[config.mk]
export PLATFORM = ihp-sg13g2
export DESIGN_NAME = pipeline_adder_accumulator_flat
export DESIGN_NICKNAME = d
export VERILOG_FILES = /design/src/rtl/pipeline_adder_pkg.sv /design/src/rtl/pipeline_adder_accumulator_if.sv /design/src/rtl/pipeline_adder_accumulator_acc_add_unit.sv /design/src/rtl/pipeline_adder_accumulator.sv /design/src/flat_wrapper.sv
export SDC_FILE = /design/constraint.sdc
export NUM_CORES = 1
export LEC_CHECK = 0
export BUFFER_PORTS_ARGS = -buffer_cell sg13g2_buf_2
export CAP_MARGIN = 20
export CORE_MARGIN = 25
export CORE_UTILIZATION = 62
export CTS_CLUSTER_DIAMETER = 200
export DETAILED_ROUTE_END_ITERATION = 10
export GPL_ROUTABILITY_DRIVEN = 0
export GPL_TIMING_DRIVEN = 1
export PLACE_DENSITY = 0.85
export SLEW_MARGIN = 10
export SYNTH_ARGS = -nofsm -noshare
export SYNTH_HDL_FRONTEND = slang
export SYNTH_HIERARCHICAL = 1
export SYNTH_SLANG_ARGS = --single-unit
[constraint.sdc]
create_clock -name clk -period 3.6 [get_ports clk]
set_clock_uncertainty 0.05 [all_clocks]
set_input_delay 0.36 -clock clk [delete_from_list [all_inputs] [get_ports clk]]
set_output_delay 0.36 -clock clk [all_outputs]
set_load 0.1 [all_outputs]
[src/rtl/pipeline_adder_pkg.sv]
// Shared types and defaults for the adder-result accumulator.
package pipeline_adder_pkg;

  typedef enum logic {
    ST_ACC  = 1'b0,
    ST_HOLD = 1'b1
  } state_t;

  localparam int DATA_W_DEF    = 8;
  localparam int ACC_W_DEF     = 16;
  localparam int BLOCK_LEN_DEF = 4;

  // An adder result is the sum plus its carry-out.
  function automatic int val_width(input int data_w);
    return data_w + 1;
  endfunction

endpackage

[src/rtl/pipeline_adder_accumulator_if.sv]
// Input (adder result) and output (block total) valid/ready channels of the accumulator.
interface pipeline_adder_accumulator_if #(
  parameter int DATA_W = 8,
  parameter int ACC_W  = 16
);
  logic              in_valid;
  logic [DATA_W-1:0] in_sum;
  logic              in_cout;
  logic              in_ready;
  logic              out_valid;
  logic              out_ready;
  logic [ACC_W-1:0]  out_data;
  logic              out_ovf;

  modport master (
    output in_valid, in_sum, in_cout, out_ready,
    input  in_ready, out_valid, out_data, out_ovf
  );

  modport slave (
    input  in_valid, in_sum, in_cout, out_ready,
    output in_ready, out_valid, out_data, out_ovf
  );
endinterface

[src/rtl/pipeline_adder_accumulator_acc_add_unit.sv]
// Combinational accumulate step: acc + v with overflow detect.
// Build option ACC_SAT_EN: clamp to all-ones on overflow instead of wrapping.
module acc_add_unit #(
  parameter int ACC_W = 16
) (
  input  logic [ACC_W-1:0] i_acc,
  input  logic [ACC_W-1:0] i_v,
  output logic [ACC_W-1:0] o_next_acc,
  output logic             o_ovf
);
  logic [ACC_W:0] w_sum;

  assign w_sum = {1'b0, i_acc} + {1'b0, i_v};
  assign o_ovf = w_sum[ACC_W];

`ifdef ACC_SAT_EN
  // Once clamped, any further non-zero add overflows again, so the total stays pinned.
  assign o_next_acc = w_sum[ACC_W] ? {ACC_W{1'b1}} : w_sum[ACC_W-1:0];
`else
  assign o_next_acc = w_sum[ACC_W-1:0];
`endif

endmodule

[src/rtl/pipeline_adder_accumulator.sv]
// Accumulates BLOCK_LEN adder results into one total presented on a valid/ready output.
// Build option ACC_SAT_EN (in acc_add_unit) selects saturating instead of wrapping totals.
module pipeline_adder_accumulator
  import pipeline_adder_pkg::*;
#(
  parameter int DATA_W    = DATA_W_DEF,
  parameter int ACC_W     = ACC_W_DEF,
  parameter int BLOCK_LEN = BLOCK_LEN_DEF
) (
  input  logic                         clk,
  input  logic                         rst,
  pipeline_adder_accumulator_if.slave  bus
);
  localparam int VAL_W = val_width(DATA_W);
  localparam int CNT_W = $clog2(BLOCK_LEN + 1);

  state_t           r_state;
  state_t           w_state_nxt;
  logic [ACC_W-1:0] r_acc;
  logic [ACC_W-1:0] w_acc_nxt;
  logic [CNT_W-1:0] r_cnt;
  logic [CNT_W-1:0] w_cnt_nxt;
  logic             r_ovf;
  logic             w_ovf_nxt;
  logic [VAL_W-1:0] w_val;
  logic [ACC_W-1:0] w_v;
  logic [ACC_W-1:0] w_add_acc;
  logic             w_add_ovf;
  logic             w_in_ready;
  logic             w_in_fire;

  assign w_val = {bus.in_cout, bus.in_sum};
  assign w_v   = ACC_W'(w_val);

  acc_add_unit #(.ACC_W(ACC_W)) u_add (
    .i_acc      (r_acc),
    .i_v        (w_v),
    .o_next_acc (w_add_acc),
    .o_ovf      (w_add_ovf)
  );

  // In HOLD the input is only taken when the finished block is handed off in the same cycle.
  assign w_in_ready    = !rst && ((r_state == ST_ACC) || bus.out_ready);
  assign w_in_fire     = bus.in_valid && w_in_ready;
  assign bus.in_ready  = w_in_ready;
  assign bus.out_valid = (r_state == ST_HOLD);
  assign bus.out_data  = r_acc;
  assign bus.out_ovf   = r_ovf;

  // Next-state, accumulator, counter and overflow decode.
  always_comb begin
    w_state_nxt = r_state;
    w_acc_nxt   = r_acc;
    w_cnt_nxt   = r_cnt;
    w_ovf_nxt   = r_ovf;
    case (r_state)
      ST_ACC: begin
        if (w_in_fire) begin
          w_acc_nxt = w_add_acc;
          w_ovf_nxt = r_ovf | w_add_ovf;
          if (r_cnt == CNT_W'(BLOCK_LEN - 1)) begin
            w_cnt_nxt   = {CNT_W{1'b0}};
            w_state_nxt = ST_HOLD;
          end else begin
            w_cnt_nxt = r_cnt + CNT_W'(1);
          end
        end else begin
          w_acc_nxt = r_acc;
        end
      end
      ST_HOLD: begin
        if (bus.out_ready && bus.in_valid) begin
          w_acc_nxt = w_v;
          w_ovf_nxt = 1'b0;
          if (BLOCK_LEN == 1) begin
            w_cnt_nxt   = {CNT_W{1'b0}};
            w_state_nxt = ST_HOLD;
          end else begin
            w_cnt_nxt   = CNT_W'(1);
            w_state_nxt = ST_ACC;
          end
        end else if (bus.out_ready) begin
          w_acc_nxt   = {ACC_W{1'b0}};
          w_ovf_nxt   = 1'b0;
          w_cnt_nxt   = {CNT_W{1'b0}};
          w_state_nxt = ST_ACC;
        end else begin
          w_acc_nxt = r_acc;
        end
      end
      default: begin
        w_state_nxt = ST_ACC;
        w_acc_nxt   = {ACC_W{1'b0}};
        w_cnt_nxt   = {CNT_W{1'b0}};
        w_ovf_nxt   = 1'b0;
      end
    endcase
  end

  // State and datapath registers; reset discards any partial block.
  always_ff @(posedge clk or posedge rst) begin
    if (rst) begin
      r_state <= ST_ACC;
      r_acc   <= {ACC_W{1'b0}};
      r_cnt   <= {CNT_W{1'b0}};
      r_ovf   <= 1'b0;
    end else begin
      r_state <= w_state_nxt;
      r_acc   <= w_acc_nxt;
      r_cnt   <= w_cnt_nxt;
      r_ovf   <= w_ovf_nxt;
    end
  end

endmodule

[src/flat_wrapper.sv]
// flat-port wrapper written by rule: the top's interface ports become plain ports
module pipeline_adder_accumulator_flat import pipeline_adder_pkg::*;
#(
  parameter int DATA_W    = DATA_W_DEF,
  parameter int ACC_W     = ACC_W_DEF,
  parameter int BLOCK_LEN = BLOCK_LEN_DEF
)
  (clk, rst, bus_in_valid, bus_in_sum, bus_in_cout, bus_out_ready, bus_in_ready, bus_out_valid, bus_out_data, bus_out_ovf);
  pipeline_adder_accumulator_if #(.DATA_W(DATA_W), .ACC_W(ACC_W)) bus_i ();
  input  logic clk;
  input  logic rst;
  input wire logic [$bits(bus_i.in_valid)-1:0] bus_in_valid;
  input wire logic [$bits(bus_i.in_sum)-1:0] bus_in_sum;
  input wire logic [$bits(bus_i.in_cout)-1:0] bus_in_cout;
  input wire logic [$bits(bus_i.out_ready)-1:0] bus_out_ready;
  output wire logic [$bits(bus_i.in_ready)-1:0] bus_in_ready;
  output wire logic [$bits(bus_i.out_valid)-1:0] bus_out_valid;
  output wire logic [$bits(bus_i.out_data)-1:0] bus_out_data;
  output wire logic [$bits(bus_i.out_ovf)-1:0] bus_out_ovf;
  assign bus_i.in_valid = bus_in_valid;
  assign bus_i.in_sum = bus_in_sum;
  assign bus_i.in_cout = bus_in_cout;
  assign bus_i.out_ready = bus_out_ready;
  assign bus_in_ready = bus_i.in_ready;
  assign bus_out_valid = bus_i.out_valid;
  assign bus_out_data = bus_i.out_data;
  assign bus_out_ovf = bus_i.out_ovf;
  pipeline_adder_accumulator #(.DATA_W(DATA_W), .ACC_W(ACC_W), .BLOCK_LEN(BLOCK_LEN)) u_core (.clk(clk), .rst(rst), .bus(bus_i));
endmodule
==> metrics, run 1 <==
CTS buffer count=5; #FFs+latches synth=21; FMAX=roughly 500 MHz; layout cell share with drive strength beyond 1=0.1404; PnR worst setup slack=1.593 ns; Routed WL=5.657 mm; max-fanout violation count=0; Syn. warnings=5; chip height=roughly 120 µm; Fin Hold WS=around 0.25 ns; first-pass GRT wire length=9.064 mm; crit path launch type=flip-flop; non-filler instance count after layout=just under 300; largest net degree at the start of global routing=9; wire length per cell after detailed routing=19.37 µm; setup bufs post-CTS=0; Fin Setup TNS=0 ns; status=completed; TritonCTS clock tree=built; Hold Path Class=flip-flop to flip-flop; Crit Path Category=flip-flop to flip-flop; DR pass1 iterations=4; clk slew on worst S/H paths=0.05 ns; Unique masters post-synth=31; unrepaired setup endpoints after global routing=false; io pins=32; crit path max fanout=8; global route overflow=0; pwr/cell area=436.7 mW/mm²; IO Port Bufs=31; Layout Nets=304; max_cap viols=0; CTS Hold Buffers Added=0; CTS H-Tree Depth=2; vias per inst=around 5.3; Leakage=around 84 nW; final core occ=0.7748; die area=0.01472 mm²; largest family of logic cells by synthesized area=simple AND/OR/NAND/NOR gates; CP max stage cell=a221oi_1; power after layout=between 1.5 and 2 mW; Final Max Tran Viols=0; vias in the first global route=approximately 1.5k; TAP cells=0; Tmin final=roughly 2 ns; Core ar.=0.004801 mm²; GRT Total Usage=0.05540; Post-Syn Area=0.003155 mm²; Tightest Pin Transition=between 0.3 and 0.4 ns; initial DRC count=95; grt peak-use layer=Metal2; area fraction in compound gates after synthesis=0.1684; Final Cycle Share=0.5575; Die W=121.3 µm; worst-skew pair later-pin latency=0.19 ns; initial antenna violation count=0; Critical Path, Cell by Cell=a22oi_1, and4_1, a22oi_1, a21o_1, a221oi_1, nor2_1, a21o_1, o21ai_1, a21oi_1, xnor2_1, nand3b_1, o21ai_1; vias after detailed routing=1556; XOR/XNOR share of the synthesized area=0.1426; placed insts=roughly 280; cell count after synthesis=about 220; Metal2 Use GR=0.1412; CTS-repair resized insts=0; Simple-Gate Fraction of Synth Area=0.2318; GR Layer Usage Metal4=0; WP data required=3.61 ns; final count of negative-setup-slack endpoints=0; n_diodes=0; worst slack at placement=1.433 ns; mux contribution to synthesized area=0.06326; Seq/Total Area, Yosys=0.3261; Worst VDD drop=around 2300 µV; placed cell area=0.003631 mm²; CTS Root Buffer Type=buf_4; Setup crit end kind=flip-flop; Clock Sinks=21; WP data arrival=2.02 ns; Core Rows=18; Metal3 Track Usage GR=0.08658; final instance area=0.003720 mm²; Syn Area/Cell=14.61 µm²; antenna viol nets, final=0; Initial Util=0.6572; Fin. Hold Viols=0; # DRC=0; crit-path max cell delay=~0.30 ns; Clock Tree Buf Depth=2; Layout area overhead=17.88%; Worst slew margin=0.8678; hpwl dp=4.468 mm
sequential cells by signal, indices dropped and copies added (netlist names):
name,cells
u_core/bus.out_data,16
u_core/r_cnt,3
u_core/bus.out_ovf,1
u_core/bus.out_valid,1
report_power, final:
| group | switching (mW) | internal [mW] |
|---|---|---|
| logic | 0.595 | 0.357 |
| registers | 0.0933 | 0.470 |
| clock network | 0.0552 | 0.0537 |
placed cells by master, fill, tap and decap left out, types with 5 or more instances in the layout:
cell type	instances
a21o_1	12
a21oi_1	8
buf_1	12
buf_2	31
buf_4	5
dfrbpq_1	21
inv_1	18
mux2_1	11
nand2_1	16
nand2b_1	6
nand3_1	6
nand3b_1	7
nor2_1	11
nor2b_1	11
nor3_1	6
o21ai_1	21
or2_1	6
tielo	33
xnor2_1	22
xor2_1	9
cell families after synthesis:
logic type             count (synthesis)
buffers and inverters                 22
other                                  1
flip-flops                            21
AND/OR/NAND/NOR                       80
XOR/XNOR                              31
multiplexers                          11
AO/OA/AOI/OAI                         50
Yosys cell counts:
cell type  number  share of area
xnor2_1        22           0.10
dfrbpq_1       21           0.33
o21ai_1        21          0.060
nand2_1        16          0.037
inv_1          15          0.026
a21o_1         12          0.048
mux2_1         11          0.063
nor2_1         11          0.025
nor2b_1        11          0.032
xor2_1          9          0.041
a21oi_1         8          0.023
nand3b_1        7          0.028
nand2b_1        6          0.017
nand3_1         6          0.017
nor3_1          6          0.017
or2_1           6          0.017
a22oi_1         4          0.014
and2_1          4          0.012
and3_1          3          0.012
a21oi_2         2         0.0092
a221oi_1        2         0.0092
buf_1           2         0.0046
buf_2           2         0.0058
buf_8           2          0.015
a21o_2          1         0.0046
and2_2          1         0.0035
and4_1          1         0.0046
buf_16          1          0.014
nor3_2          1         0.0052
or3_1           1         0.0040
tielo           1         0.0023
worst paths after layout:
check / from / endpoint / slack (ns) / depth (start not counted)
setup / recovery: u_core/bus.out_data[3] / u_core/bus.out_data[12] / 1.59 / 12
hold / removal: u_core/r_cnt[2] / u_core/r_cnt[2] / 0.25 / 2
setup reg to reg: u_core/bus.out_data[3] / u_core/bus.out_data[12] / 1.59 / 12
hold reg to reg: u_core/r_cnt[2] / u_core/r_cnt[2] / 0.25 / 2
max in group asynchronous: rst / u_core/bus.out_data[6] / 2.77 / 3
min in group asynchronous: rst / u_core/bus.out_data[13] / 0.43 / 2
routing by layer:
layer	share of wire	wire [µm]	vias up
Metal2	0.55	3105	674
Metal1	-	-	862
Metal3	0.43	2433	20
Metal5	0	0	-
Metal4	0.021	117	0
worst max-delay path, delay by kind of cell (launching register included):
family	cells	cell delay [ns]
XOR/XNOR	1	0.10
AND/OR/NAND/NOR	3	0.44
AO/OA/AOI/OAI	8	1.04
flip-flops	1	0.25
area by class of cell:
cell class / instances / area [µm²]
fill: 239 / 1081
clock buffer: 5 / 72.58
tie: 33 / 239.5
sequential: 21 / 1029
clock inverter: 3 / 16.33
timing repair buffer: 43 / 368.3
multi-input combinational: 172 / 1912
inverter: 15 / 81.65
No activity file was read; power rests on OpenSTA's default activity.
==> run 2: changes to the inputs <==
- CORE_ASPECT_RATIO: default -> 1.4
- CORE_UTILIZATION: 62 -> 58
- PLACE_DENSITY: 0.85 -> 0.8
- clock period: 3.6 -> 2.1 ns (I/O delays scaled with it)
==> metrics, run 2 (synthesis results as in run 1) <==
largest net degree at the start of global routing=9 (unchanged); # fillers=260 (+8.8%); Initial Util=0.6175 (-0.03968); die area=0.01542 mm² (+4.7%); leading cell type in the layout, fill and taps excluded=tielo; chip height=137.3 µm (+13%); max_cap viols=0 (unchanged); Net Switching=1.270 mW (+71%); most frequent cells in the layout=tielo, buf_2, xnor2_1; Core ar.=0.005109 mm² (+6.4%); layout cell share with drive strength beyond 1=0.1463 (+0.005848); WP data required=2.10 ns (-1.51 ns); # DRC=0 (unchanged); Die W=112.3 µm (-7.4%); GRT Total Usage=0.05342 (-0.001984); Hold Crit Start=bus_out_ready; GR Layer Usage Metal4=0 (unchanged); Fin Setup TNS=0 ns (unchanged); final count of negative-setup-slack endpoints=0 (unchanged); Setup crit start=u_core/bus.out_data[1]; Final Max Tran Viols=0 (unchanged); grt peak-use layer=Metal2; status=completed; FMAX=518.9 MHz (+4.2%); Worst R2R Path Depth=12 (unchanged); Final Cycle Share=0.9177 (+0.3602); TAP cells=0 (unchanged); hpwl dp=4.583 mm (+2.6%); initial DRC count=93 (-2.1%); CTS Root Buffer Type=buf_4; worst-skew pair later-pin latency=0.19 ns (about the same); initial antenna violation count=0 (unchanged); Fin. Hold Viols=0 (unchanged); Layout Nets=306 (+0.66%); CTS Hold Buffers Added=0 (unchanged); Metal2 Use GR=0.1412 (about the same); DR pass1 iterations=4 (unchanged); io pins=32 (unchanged); Crit Path Category=flip-flop to flip-flop; switch share=0.4549 (-0.002890); vias after detailed routing=1524 (-2.1%); vias per inst=5.184 (-2.7%); max-fanout violation count=0 (unchanged); WP data arrival=1.93 ns (-0.09 ns); crit path max fanout=5 (-3); Clk pwr share=0.066 (about the same); wire length per cell after detailed routing=19.26 µm (-0.61%); Crit Reg-Reg Startpoint=u_core/bus.out_data[1]; crit-path max cell delay=0.23 ns (-0.07 ns); Worst slew margin=0.9012 (+0.03342); global route overflow=0 (unchanged); clk slew on worst S/H paths=0.04 ns (about the same); Worst VDD drop=13700 µV (+490%); Seq pwr share=0.344 (-0.003); Hold Path Class=input pin to flip-flop; Gate power share=0.590 (+0.004); CTS buffer count=5 (unchanged); Internal=1.522 mW (+73%); Clock Tree Buf Depth=2 (unchanged); Reg-to-Reg End=u_core/bus.out_data[12]; vias in the first global route=1553 (+0.45%); Setup crit end kind=flip-flop; Core Rows=22 (+4); Clock Sinks=21 (unchanged); crit path launch type=flip-flop; non-filler instance count after layout=294 (+0.68%); pwr/cell area=747.1 mW/mm² (+71%); CP max stage cell=dfrbpq_1; IO Port Bufs=31 (unchanged); hold endpoint=u_core/bus.out_valid; placed insts=284 (unchanged); Layout area overhead=18.46%; r2r setup slk=0.17 ns (-1.42 ns); max FFs per register=16 (unchanged); first-pass GRT wire length=9.396 mm (+3.7%); Hold Path Stages=3 (+1); Routed WL=5.661 mm (about the same); power after layout=2.792 mW (+72%); TritonCTS clock tree=built; Leakage=103.5 nW (+23%); n_diodes=0 (unchanged); Critical Path, Cell by Cell=a22oi_1, or3_1, a22oi_1, a21o_1, a221oi_1, nor2_1, a21o_1, o21ai_1, a21oi_1, xnor2_1, nand3b_1, o21ai_1; antenna viol nets, final=0 (unchanged); CTS H-Tree Depth=2 (unchanged); Tightest Pin Transition=0.2476 ns (-0.08380 ns); Metal3 Track Usage GR=0.07874 (-0.007835); Tmin final=1.927 ns (-0.08000 ns)
-- run 2: cell count changes in the layout (fill, tap and decap cells not counted), sizes merged --
cell	previous run	this run
buf	48	50
-- run 2: power groups by stage --
stage	sequential [mW]	combinational [mW]	clock, mW
finish	0.960	1.65	0.184
global route	0.991	1.78	0.201
CTS	0.960	1.64	0.188
detailed placement	0.966	1.64	0
global placement	0.960	1.62	0
floorplan	1.48	0.850	0
-- run 2: area by class of cell --
type | count | area, µm² | area share
clock buffers | 5 | 72.58 | 0.01942
clock inverters | 3 | 16.33 | 0.004369
inverters | 15 | 81.65 | 0.02184
multi-input cells | 172 | 1912 | 0.5117
flip-flops and latches | 21 | 1031 | 0.2757
tie cells | 33 | 239.5 | 0.06408
repair buffers | 45 | 384.7 | 0.1029
-- run 2: critical path, delay by kind of cell, from the launching register on --
| family | cells | cell delay, ns |
|---|---|---|
| xor gates and xnor gates | 1 | 0.12 |
| DFF | 1 | 0.23 |
| and+or+nand+nor | 3 | 0.45 |
| AOI/OAI and AO/OA | 8 | 0.94 |
-- run 2: worst max path at each step --
stage	slack [ns]	endpoint	cells after the start
after floorplan	0.004	u_core/bus.out_data[12]	12
after CTS	0.07	u_core/bus.out_data[12]	12
after global routing	-0.008	u_core/bus.out_data[12]	12
final	0.17	u_core/bus.out_data[12]	12
after detailed placement	0.07	u_core/bus.out_data[12]	13
after global placement	0.14	u_core/bus.out_data[12]	13
-- run 2: metrics by stage --
stage                     setup slack [ns]  instance area (µm²)  utilization  hold slack [ns]
after CTS                          0.07121                 3721       0.7283           0.1913
after global routing             -0.007732                 3738       0.7315           0.2065
final                               0.1728                 3738       0.7315           0.1972
after floorplan                   0.003976                 3387            -           0.1992
after detailed placement           0.06759                 3632       0.7109           0.2268
after global placement              0.1385                 3632       0.7109           0.2209
-- run 2: what timing repair did --
action | 4_1_cts | 5_1_grt
setup endpoints to repair | 0 | 4
setup buffers | 0 | 2
resized for setup | 0 | 1
hold endpoints to repair | 0 | 0
-- run 2: layer usage --
metal	part of all wire	wire (µm)	vias to the layer above
Metal1	-	-	865
Metal2	0.59	3339	641
Metal3	0.40	2253	18
Metal4	0.012	67	0
Metal5	0	0	-
==> run 3: changes to the inputs <==
- SKIP_LAST_GASP: default -> 1
- clock period: 2.1 -> 1.8 ns (I/O delays scaled with it)
==> metrics, run 3 (synthesis results as in run 1) <==
status=finished with violations; crit path max fanout=5 (unchanged); Crit path top cell by count=o21ai_1; Reg-to-Reg End=u_core/bus.out_data[14]; Routed WL=6.253 mm (+10%); unrepaired setup endpoints after global routing=true; vias after detailed routing=1701 (+12%); largest net degree at the start of global routing=9 (unchanged); r2r setup slk=-0.04 ns (-0.22 ns); Clock Tree Buf Depth=2 (unchanged); WP data required=1.80 ns (-0.30 ns); Worst R2R Path Depth=13 (+1); GRT Total Usage=0.05786 (+0.004446); Hold Path Class=input pin to flip-flop; Initial Util=0.6175 (unchanged); CTS Root Buffer Type=buf_4; Setup crit end kind=flip-flop; Tightest Pin Transition=0.2306 ns (-0.01703 ns); antenna viol nets, final=0 (unchanged); Core ar.=0.005109 mm² (unchanged); PnR worst setup slack=-0.04346 ns (-0.2163 ns); max FFs per register=16 (unchanged); chip height=137.3 µm (unchanged); Core Rows=22 (unchanged); Critical Path, Cell by Cell=a22oi_1, and4_1, a22oi_1, a21o_1, a221oi_1, buf_2, o21ai_1, nand3_1, a21oi_2, o21ai_1, xnor2_1, nand3b_1, o21ai_1; Layout area overhead=22.89%; first-pass GRT wire length=10.00 mm (+6.4%); Layout Nets=322 (+5.2%); grt peak-use layer=Metal2; crit path launch type=flip-flop; initial DRC count=125 (+34%); final count of negative-setup-slack endpoints=5 (+5); worst slack at placement=-0.1207 ns (-0.1883 ns); Tmin final=1.843 ns (-0.08370 ns); FMAX=542.5 MHz (+4.5%); Crit Reg-Reg Startpoint=u_core/bus.out_data[4]; Crit Path Category=flip-flop to flip-flop; TAP cells=0 (unchanged); layout cell share with drive strength beyond 1=0.1710 (+0.02471); initial antenna violation count=0 (unchanged); # fillers=255 (-1.9%); Hold Path Stages=3 (unchanged); WP data arrival=1.85 ns (-0.08 ns); wire length per cell after detailed routing=20.17 µm (+4.8%); max_cap viols=0 (unchanged); Worst slew margin=0.9080 (+0.006791); n_diodes=0 (unchanged); crit-path max cell delay=0.21 ns (-0.02 ns); vias in the first global route=1580 (+1.7%); global route overflow=0 (unchanged); CTS H-Tree Depth=2 (unchanged); Final Cycle Share=1.024 (+0.1064); # DRC=0 (unchanged); WP buf/inv=1 (+1); most frequent cells in the layout=buf_2, tielo, buf_1; TritonCTS clock tree=built; Final Max Tran Viols=0 (unchanged); CTS buffer count=5 (unchanged); IO Port Bufs=31 (unchanged); clk slew on worst S/H paths=0.05 ns (about the same); io pins=32 (unchanged); CP max stage cell=dfrbpq_2; max-fanout violation count=0 (unchanged); power after layout=3.383 mW (+21%); Hold Crit Start=bus_out_ready; Fin. Hold Viols=0 (unchanged); Leakage=96.50 nW (-6.8%); GR Layer Usage Metal4=0.001496 (+0.001496); worst-skew pair later-pin latency=0.20 ns (about the same); failing checks=setup timing; CTS Hold Buffers Added=0 (unchanged); hold endpoint=u_core/bus.out_valid; critical path's top delay family=compound AO/OA/AOI/OAI gates; vias per inst=5.487 (+5.9%); pwr/cell area=872.4 mW/mm² (+17%); Die W=112.3 µm (unchanged); Metal2 Use GR=0.1631 (+0.02184); Metal3 Track Usage GR=0.07614 (-0.002601); Clock Sinks=21 (unchanged); DR pass1 iterations=4 (unchanged); hpwl dp=4.710 mm (+2.8%); die area=0.01542 mm² (unchanged); Worst VDD drop=7999 µV (-42%)
-- run 3: how the worst max path moves through the flow --
stage | slack [ns] | endpoint | depth (start not counted) | startpoint
global route | -0.18 | u_core/bus.out_data[14] | 13 | u_core/bus.out_data[5]
floorplan | -0.06 | u_core/bus.out_data[12] | 12 | u_core/bus.out_data[3]
global placement | -0.009 | u_core/bus.out_data[14] | 13 | bus_in_sum[3]
finish | -0.04 | u_core/bus.out_data[14] | 13 | u_core/bus.out_data[4]
CTS | 0.002 | u_core/bus.out_data[14] | 13 | u_core/bus.out_data[6]
detailed placement | -0.12 | u_core/bus.out_data[14] | 13 | bus_in_sum[3]
-- run 3: final cells by class --
class | count | area (µm²) | area share
clock buffer | 5 | 72.58 | 0.01872
inverter | 15 | 81.65 | 0.02106
clock inverter | 3 | 16.33 | 0.004212
timing repair buffer | 61 | 502.6 | 0.1296
multi-input combinational | 172 | 1921 | 0.4956
tie | 33 | 239.5 | 0.06177
sequential | 21 | 1043 | 0.2691
-- run 3: worst min-delay path, stage by stage --
cell	delay, ns
buf_2	0.08
nand2b_1	0.08
o21ai_1	0.05
-- run 3: repair_timing --
action,in CTS,in global routing
setup buffers,6,10
endpoints found under the setup margin,4,7
resized for setup,1,1
pin swaps,5,10
-- run 3: power by group --
part           switching, mW  internal, mW  total [mW]
registers              0.172         0.957        1.13
clock network          0.114         0.107       0.221
logic                   1.25         0.784        2.03
-- run 3: per-layer routing --
metal   part of all wire  wire length [µm]
Metal5                 0                 0
Metal2              0.58              3598
Metal4             0.058               365
Metal3              0.37              2289
-- run 3: per-stage QoR --
stage	utilization	instance area [µm²]	instances	hold WS, ns	TNS [ns]
2_1_floorplan	-	3406	248	0.1992	-0.1898
3_3_place_gp	0.7173	3665	286	0.2209	-0.01294
3_5_place_dp	0.7173	3665	286	0.2216	-0.2669
4_1_cts	0.7436	3799	300	0.1718	0
5_1_grt	0.7589	3877	310	0.1805	-0.9090
6_report	0.7589	3877	310	0.1763	-0.1394
